## src/rtl/output_buffer.sv

```systemverilog
// Per-port router output buffer: queues whole packets in a small FIFO and serializes them MSB-first onto a narrow link.
// Optional statistics counters are enabled with the OUTPUT_BUFFER_STATS_EN macro.
module output_buffer #(
    parameter int DEPTH  = 4,
    parameter int PKT_W  = 32,
    parameter int LINK_W = 8
) (
    input  logic              clock,
    input  logic              reset,
    input  logic [PKT_W-1:0]  pkt_in,
    input  logic              pkt_in_avail,
    output logic              ob_ready_to_recv,
    output logic              put_outbound,
    output logic [LINK_W-1:0] payload_outbound,
    output logic              sop_outbound,
    output logic              eop_outbound,
    input  logic              free_outbound
`ifdef OUTPUT_BUFFER_STATS_EN
    ,
    output logic [15:0]       pkt_sent_count,
    output logic [15:0]       stall_cycles
`endif
);

    localparam int BEATS = PKT_W / LINK_W;
    localparam int AW    = $clog2(DEPTH);
    localparam int CW    = AW + 1;
    localparam int BW    = (BEATS > 1) ? $clog2(BEATS) : 1;

    typedef enum logic [0:0] {IDLE, SEND} state_t;

    state_t            state, state_nxt;
    logic [PKT_W-1:0]  mem [DEPTH];
    logic [AW-1:0]     wptr, rptr;
    logic [CW-1:0]     count;
    logic [PKT_W-1:0]  shreg;
    logic [BW-1:0]     beat;
    logic              push, pop, shift, last_beat;

    assign ob_ready_to_recv = (count < CW'(DEPTH));
    assign push             = pkt_in_avail && ob_ready_to_recv;
    assign last_beat        = (beat == BW'(BEATS - 1));

    assign put_outbound     = (state == SEND);
    assign payload_outbound = put_outbound ? shreg[PKT_W-1 -: LINK_W] : '0;
    assign sop_outbound     = put_outbound && (beat == '0);
    assign eop_outbound     = put_outbound && last_beat;

    always_comb begin
        state_nxt = state;
        pop       = 1'b0;
        shift     = 1'b0;
        case (state)
            IDLE: begin
                if (count != '0) begin
                    pop       = 1'b1;
                    state_nxt = SEND;
                end
            end
            SEND: begin
                if (free_outbound) begin
                    if (!last_beat) begin
                        shift = 1'b1;
                    end else if (count != '0) begin
                        // next packet follows with no idle cycle on the link
                        pop = 1'b1;
                    end else begin
                        state_nxt = IDLE;
                    end
                end
            end
            default: state_nxt = IDLE;
        endcase
    end

    always_ff @(posedge clock) begin
        if (reset) begin
            state <= IDLE;
            wptr  <= '0;
            rptr  <= '0;
            count <= '0;
            beat  <= '0;
            shreg <= '0;
        end else begin
            state <= state_nxt;
            if (push) wptr <= wptr + AW'(1);
            if (pop)  rptr <= rptr + AW'(1);
            count <= count + CW'(push) - CW'(pop);
            if (pop) begin
                shreg <= mem[rptr];
                beat  <= '0;
            end else if (shift) begin
                shreg <= shreg << LINK_W;
                beat  <= beat + BW'(1);
            end
        end
    end

    // Packet storage needs no reset; pointers and count define validity.
    always_ff @(posedge clock) begin
        if (push) mem[wptr] <= pkt_in;
    end

`ifdef OUTPUT_BUFFER_STATS_EN
    function automatic logic [15:0] sat_inc(input logic [15:0] v);
        return (v == 16'hFFFF) ? v : v + 16'd1;
    endfunction

    always_ff @(posedge clock) begin
        if (reset) begin
            pkt_sent_count <= '0;
            stall_cycles   <= '0;
        end else begin
            if (put_outbound && free_outbound && eop_outbound)
                pkt_sent_count <= sat_inc(pkt_sent_count);
            if (put_outbound && !free_outbound)
                stall_cycles <= sat_inc(stall_cycles);
        end
    end
`endif

endmodule

```

## config.mk

```make
export PLATFORM = ihp-sg13g2
export DESIGN_NAME = output_buffer
export DESIGN_NICKNAME = d
export VERILOG_FILES = /design/src/rtl/output_buffer.sv
export SDC_FILE = /design/constraint.sdc
export NUM_CORES = 1
export LEC_CHECK = 0
export BUFFER_PORTS_ARGS = -buffer_cell sg13g2_buf_4
export CORE_AREA = 30 30 162 262
export CTS_BUF_LIST = sg13g2_buf_8
export DETAILED_ROUTE_END_ITERATION = 16
export DIE_AREA = 0 0 192 292
export HOLD_SLACK_MARGIN = 0.05
export PLACE_DENSITY = 0.7
export SETUP_SLACK_MARGIN = 0.05
export SLEW_MARGIN = 10
export SYNTH_ARGS = -nofsm -noshare
export SYNTH_HDL_FRONTEND = slang
export SYNTH_SLANG_ARGS = --single-unit
```

## constraint.sdc

```tcl
create_clock -name clock -period 2.2 [get_ports clock]
set_clock_uncertainty 0.1 [all_clocks]
set_input_delay 0 -clock clock [delete_from_list [all_inputs] [get_ports clock]]
set_output_delay 0 -clock clock [all_outputs]
set_load 0.05 [all_outputs]
```

==> run_results.csv, run 1 <==
group,metric,value,unit
critical_path,criticalPathCategory,"reg -> reg",
critical_path,critPathTopFamily,"simple AND/OR/NAND/NOR gates",
critical_path,critical-path-slowest-cell,"nand3_1",
grt,grt_pass1_wl,39900,µm
critical_path,path_buf_inv,2,
routing,first_iter_violations,245,
logic_synthesis,synth_area_leaders,"dfrbpq_1, mux2_1, mux4_1",
grt,grt_usage,0.0619,
logic_synthesis,synth-seq-area-share,0.569,
cts,cts_max_level,5,
floorplanning,io_pins,48,
critical_path,path_cells,"nand3_1 > a21oi_2 > buf_1 > buf_1 > nor3_1 > nor3_1",
routing,wl_per_cell,26.5,µm
critical_path,start_kind,"flop",
sta,drv_fanout,1,
placed_design,hpwl,18800,µm
routing,wl_metal3,9820,µm
routing,wl_metal2,14800,µm
layout,diodes,0,
routing,drc,0,
layout,drive_gt1_frac,0.131,
floorplanning,start_util,0.488,
power_and_ir_drop,vdd_drop_max,0.00729,V
logic_synthesis,synth_comb_area_leader,"multiplexers",
logic_synthesis,synth-compound-area-share,0.0292,
cts,clk_path_buf_depth,3,
grt,grt_pass1_vias,5701,
logic_synthesis,synth_largest_area_cell,"dfrbpq_1",
layout,fin_nets,967,
logic_synthesis,yosys_warnings,1,
layout,mostFrequentLayoutCells,"dfrbpq_1, tiehi, mux2_1",
cts,cts.clk_slew.worst_paths,0.03,ns
layout,final_util,0.604,
logic_synthesis,synth_area,14800,µm²
outcome,status,"finished with violations",
routing,routed_wl,25000,µm
critical_path,crit_required,2.26,ns
sta,setup_tns,0,ns
grt,antenna_found_initial,0,
grt,grt_max_degree,17,
cts,cts_tree,"done",
job,cap_viol_max_count,0,
placed_design,gp_congestion,0.494,
power_and_ir_drop,pwr_density_cell,583,nW/µm²
cts,cts_sinks,172,
sta,worst_slew_pin_slew,0.393,ns
sta,fmax,0.602,GHz
layout,area_growth,23.7,%
critical_path,cp_data_arrival_time,1.73,ns
layout,seqCellArea,8430,µm²
placed_design,placed_cell_area,16500,µm²
layout,nFillCells,1498,
cts,cts_setup_buffers,0,
sta,fin_hold_ws,0.129,ns
cts,clk-insertion-delay-late,0.31,ns
logic_synthesis,yosysTopAreaCellShare,0.569,
outcome,failed_checks,"max-fanout violations",
cts,cts_root_buffer,"buf_8",
cts,cts_made_buffers,49,
sta,min_period,1.66,ns
sta,finalHoldViolCount,0,
sta,max-slew-margin-rel,0.843,
power_and_ir_drop,p_leak,875,nW
routing,postRouteAntennaNets,0,
routing,firstDrtPassIters,4,
logic_synthesis,synth-xor-area-share,0.00588,
placed_design,io_buffers,47,
floorplanning,rows,61,
critical_path,crit_fanout,8,
routing,vias,5261,
sta,period_share,0.755,
logic_synthesis,synth_seq_cells,172,
floorplanning,die_x,192,µm
floorplanning,chipHeight,292,µm
routing,viasPerCell,5.59,
sta,rsz0062_at_grt,"no",
layout,finalInstanceArea,18300,µm²
sta,finalSetupViolations,0,
sta,slew_violations,0,
critical_path,max_stage_delay,0.30,ns
floorplanning,core_area,30300,µm²
logic_synthesis,synth_cells,615,
logic_synthesis,ys_types,33,
floorplanning,nWellTaps,0,
grt,overflow,0,
worst_hold_path,min_path_type,"in -> reg",
critical_path,crit_path_end_kind,"flop",
floorplanning,dieArea,56100,µm²
logic_synthesis,synthSimpleGateAreaFrac,0.0956,
logic_synthesis,syn_area_per_cell,24.1,µm²
layout,multiInputGateArea,5500,µm²
routing,dr_wl_metal4,329,µm
logic_synthesis,synth.area.mux_share,0.241,
-- where the power goes --
group | internal (mW) | switching (mW)
sequential | 5.61 | 0.377
combinational | 1.23 | 0.874
clock | 1.65 | 0.934
total | 8.49 | 2.18
-- metrics by stage --
stage	worst slack [ns]	std cells	total power, mW
2_1_floorplan	1.03	786	7.65
3_3_place_gp	0.665	844	8.01
3_5_place_dp	0.556	844	8.10
4_1_cts	0.564	941	10.7
5_1_grt	0.400	941	11.1
6_report	0.539	941	10.7
-- metal layers --
layer / global-route usage / part of all wire / up-vias
Metal1: - / - / 2828
Metal2: 0.169 / 0.59 / 2377
Metal3: 0.0875 / 0.39 / 54
Metal4: 0 / 0.013 / 2
Metal5: 0 / 0.00028 / -
-- path summary, 6_finish.rpt --
kind | from | to | slack (ns) | cells past startpoint
worst max-delay path | beat[0] | shreg[9] | 0.54 | 6
worst min-delay path | reset | put_outbound | 0.13 | 3
worst max register to register | beat[0] | shreg[9] | 0.54 | 6
worst min register to register | shreg[5] | shreg[5] | 0.21 | 2
-- timing repair --
action / in CTS / in global routing
hold endpoints to repair: 141 / 0
resized for setup: 0 / 0
hold buffers: 36 / 0
-- cells by family after synthesis --
family          Yosys count
compound gates           45
xor+xnor                  6
buf+inv                  78
flops                   172
mux                     161
other cells               1
simple gates            152
-- synthesized netlist by cell type --
| library cell | instances |
|---|---|
| mux2_2 | 4 |
| o21ai_1 | 2 |
| dfrbpq_1 | 172 |
| inv_1 | 28 |
| nor3_2 | 3 |
| and2_1 | 1 |
| buf_8 | 17 |
| buf_1 | 16 |
| inv_2 | 1 |
| buf_4 | 8 |
| or3_1 | 1 |
| nor2_2 | 2 |
| a21o_1 | 2 |
| nor3_1 | 48 |
| xor2_1 | 1 |
| nand2_1 | 13 |
| xnor2_1 | 5 |
| a21oi_2 | 1 |
| nand3_1 | 10 |
| nor2b_1 | 1 |
| nand2b_1 | 1 |
| and4_1 | 1 |
| mux4_1 | 32 |
| buf_2 | 8 |
| mux2_1 | 125 |
| a21oi_1 | 38 |
| tiehi | 1 |
| nand2_2 | 3 |
| nor2_1 | 41 |
| and3_1 | 24 |
| a221oi_1 | 2 |
| nor2b_2 | 1 |
| nand4_1 | 2 |
-- registers in the layout, indices dropped and copies added (netlist names), named ones only --
name,count
beat,2
count,3
mem,128
put_outbound,1
rptr,2
shreg,32
wptr,2
-- area by class of cell --
type                            instances  share of cell area
Clock buffer                           49              0.0631
Sequential cell                       172               0.460
Tie cell                              172              0.0682
Multi-Input combinational cell        364               0.300
Clock inverter                         12             0.00357
Inverter                               29             0.00872
Timing Repair Buffer                  143              0.0960
-- worst register-to-register path, stage by stage (launching register included) --
cell and delay (ns):
dfrbpq_1 0.24, nand3_1 0.30, a21oi_2 0.29, buf_1 0.22, buf_1 0.20, nor3_1 0.09
nor3_1 0.10
Power figures use the tool's default switching activity.
==> run 2, diff against run 1 <==
--- a/config.mk
+++ b/config.mk
@@ -11,7 +11,7 @@
 export DETAILED_ROUTE_END_ITERATION = 16
 export DIE_AREA = 0 0 192 292
 export HOLD_SLACK_MARGIN = 0.05
-export PLACE_DENSITY = 0.7
+export PLACE_DENSITY = 0.73
 export SETUP_SLACK_MARGIN = 0.05
 export SLEW_MARGIN = 10
 export SYNTH_ARGS = -nofsm -noshare
==> constraint.sdc (replaced) <==
create_clock -name clock -period 1.4 [get_ports clock]
set_clock_uncertainty 0.1 [all_clocks]
set_input_delay 0 -clock clock [delete_from_list [all_inputs] [get_ports clock]]
set_output_delay 0 -clock clock [all_outputs]
set_load 0.05 [all_outputs]
==> run 2 against run 1 <==
The flow still finishes with violations (max-fanout violations); critical path depth unchanged; first-iteration DRC count decreased by 3.3%; largest power group unchanged; sequential share of layout area decreased by 0.72 points; sequential power increased by 57%; clock power increased by 57%; cell count increased by 2.2%; highest routed layer is now Metal4; critical path type unchanged; setup slack got worse by 0.41 ns; clock-buffer cell count unchanged; register-to-register slack got worse by 0.41 ns; power increased by 59%; largest cell class unchanged; hold slack improved by 0.015 ns; non-clock buffer count increased by 21.
==> run_results.csv, run 2 (synthesis gave the netlist of run 1 again) <==
group,metric,value,unit
outcome,status,"finished with violations",
outcome,failed_checks,"max-fanout violations",
critical_path,path_cells,"nor3_2 > a21o_1 > buf_2 > buf_2 > nor2_1 > nor3_1",
placed_design,gp_congestion,0.483,
routing,routed_wl,25500,µm
power_and_ir_drop,vdd_drop_max,0.00926,V
sta,drv_fanout,1,
critical_path,crit_required,1.46,ns
cts,cts_root_buffer,"buf_8",
critical_path,critical-path-slowest-cell,"dfrbpq_1",
sta,fin_ws,0.133,ns
grt,overflow,0,
routing,dr_wl_metal4,619,µm
floorplanning,core_area,30300,µm²
cts,cts_made_buffers,49,
cts,clk-insertion-delay-late,0.30,ns
worst_hold_path,min_path_type,"in -> reg",
floorplanning,dieArea,56100,µm²
sta,min_period,1.27,ns
cts,cts_tree,"done",
placed_design,place_inst,860,
critical_path,cp_common_cell,"buf_2",
layout,stdcell_count,962,
sta,fmax,0.789,GHz
routing,first_iter_violations,237,
grt,grt_pass1_vias,5810,
critical_path,critPathTopFamily,"simple AND/OR/NAND/NOR gates",
routing,postRouteAntennaNets,0,
grt,antenna_found_initial,0,
power_and_ir_drop,p_leak,868,nW
cts,cts_max_level,5,
routing,drc,0,
sta,rsz0062_at_grt,"no",
routing,vias,5393,
floorplanning,nWellTaps,0,
cts,cts_sinks,172,
critical_path,start_kind,"flop",
routing,wl_per_cell,26.5,µm
layout,diodes,0,
sta,finalHoldViolCount,0,
sta,period_share,0.905,
routing,firstDrtPassIters,4,
floorplanning,start_util,0.488,
floorplanning,io_pins,48,
critical_path,max_stage_delay,0.24,ns
power_and_ir_drop,pwr_density_cell,911,nW/µm²
layout,mostFrequentLayoutCells,"tiehi, dfrbpq_1, mux2_1",
grt,grt_usage,0.0626,
sta,finalSetupViolations,0,
routing,wl_metal2,14900,µm
sta,slew_violations,0,
placed_design,io_buffers,47,
critical_path,crit_path_end_kind,"flop",
sta,max-slew-margin-rel,0.892,
floorplanning,rows,61,
placed_design,hpwl,19200,µm
sta,setup_tns,0,ns
layout,fin_nets,988,
routing,viasPerCell,5.61,
floorplanning,die_x,192,µm
layout,drive_gt1_frac,0.154,
layout,largest_register,"mem",
critical_path,cp_data_arrival_time,1.33,ns
cts,cts.clk_slew.worst_paths,0.03,ns
layout,area_growth,25.7,%
placed_design,dp_slack,0.141,ns
layout,largest_reg_flops,128,
critical_path,criticalPathCategory,"reg -> reg",
sta,worst_slew_pin_slew,0.272,ns
grt,grt_pass1_wl,40100,µm
layout,layout_commonest_cell,"tiehi",
cts,clk_path_buf_depth,3,
routing,wl_metal3,9920,µm
routing,top_layer,"Metal4",
floorplanning,chipHeight,292,µm
layout,reg_top3,"mem: 128 flops, shreg: 32 flops, count: 3 flops",
critical_path,path_buf_inv,2,
grt,grt_max_degree,17,
job,cap_viol_max_count,0,
critical_path,rrSetupSlack,0.13,ns
power_and_ir_drop,power,16.9,mW
critical_path,crit_fanout,8,
run 2: tightest hold or removal path, stage by stage:
cell           delay [ns]
dlygate4sd3_1        0.36
buf_4                0.12
a21oi_1              0.03
run 2: cell type report:
cell class	count	area, µm²
clock buffer	49	1160
clock inverter	12	65.3
fill	1452	11700
inverter	29	160
multi-input combinational	364	5500
sequential	172	8430
tie	172	1250
timing repair buffer	164	2050
run 2: power breakdown:
| part | internal [mW] | switching [mW] |
|---|---|---|
| sequential | 8.81 | 0.580 |
| clock | 2.59 | 1.47 |
| combinational | 2.05 | 1.45 |
run 2: final timing paths:
check                               from  endpoint  cells after the start
worst max register to register  count[0]  shreg[9]                      6
worst max-delay path            count[0]  shreg[9]                      6
worst min register to register  shreg[5]  shreg[5]                      2
worst min-delay path               reset  count[1]                      3
run 2: through the flow:
step	hold slack, ns	cell area (µm²)	util
2_1_floorplan	0.0236	16000	-
3_3_place_gp	0.0677	16800	0.553
3_5_place_dp	0.0644	16800	0.553
4_1_cts	0.126	18600	0.612
5_1_grt	0.128	18600	0.614
6_report	0.144	18600	0.614
run 2: repair_timing:
| item | CTS | global route |
|---|---|---|
| hold buffers | 35 | 0 |
| setup endpoints to repair | 8 | 13 |
| resized for setup | 1 | 3 |
| endpoints found under the hold margin | 154 | 0 |
| pin swaps | 0 | 3 |
| setup buffers | 0 | 6 |
run 2: layer usage:
metal | global-route usage | up-vias
Metal1 | - | 2877
Metal4 | 0 | 0
Metal3 | 0.0886 | 66
Metal5 | 0 | -
Metal2 | 0.170 | 2450
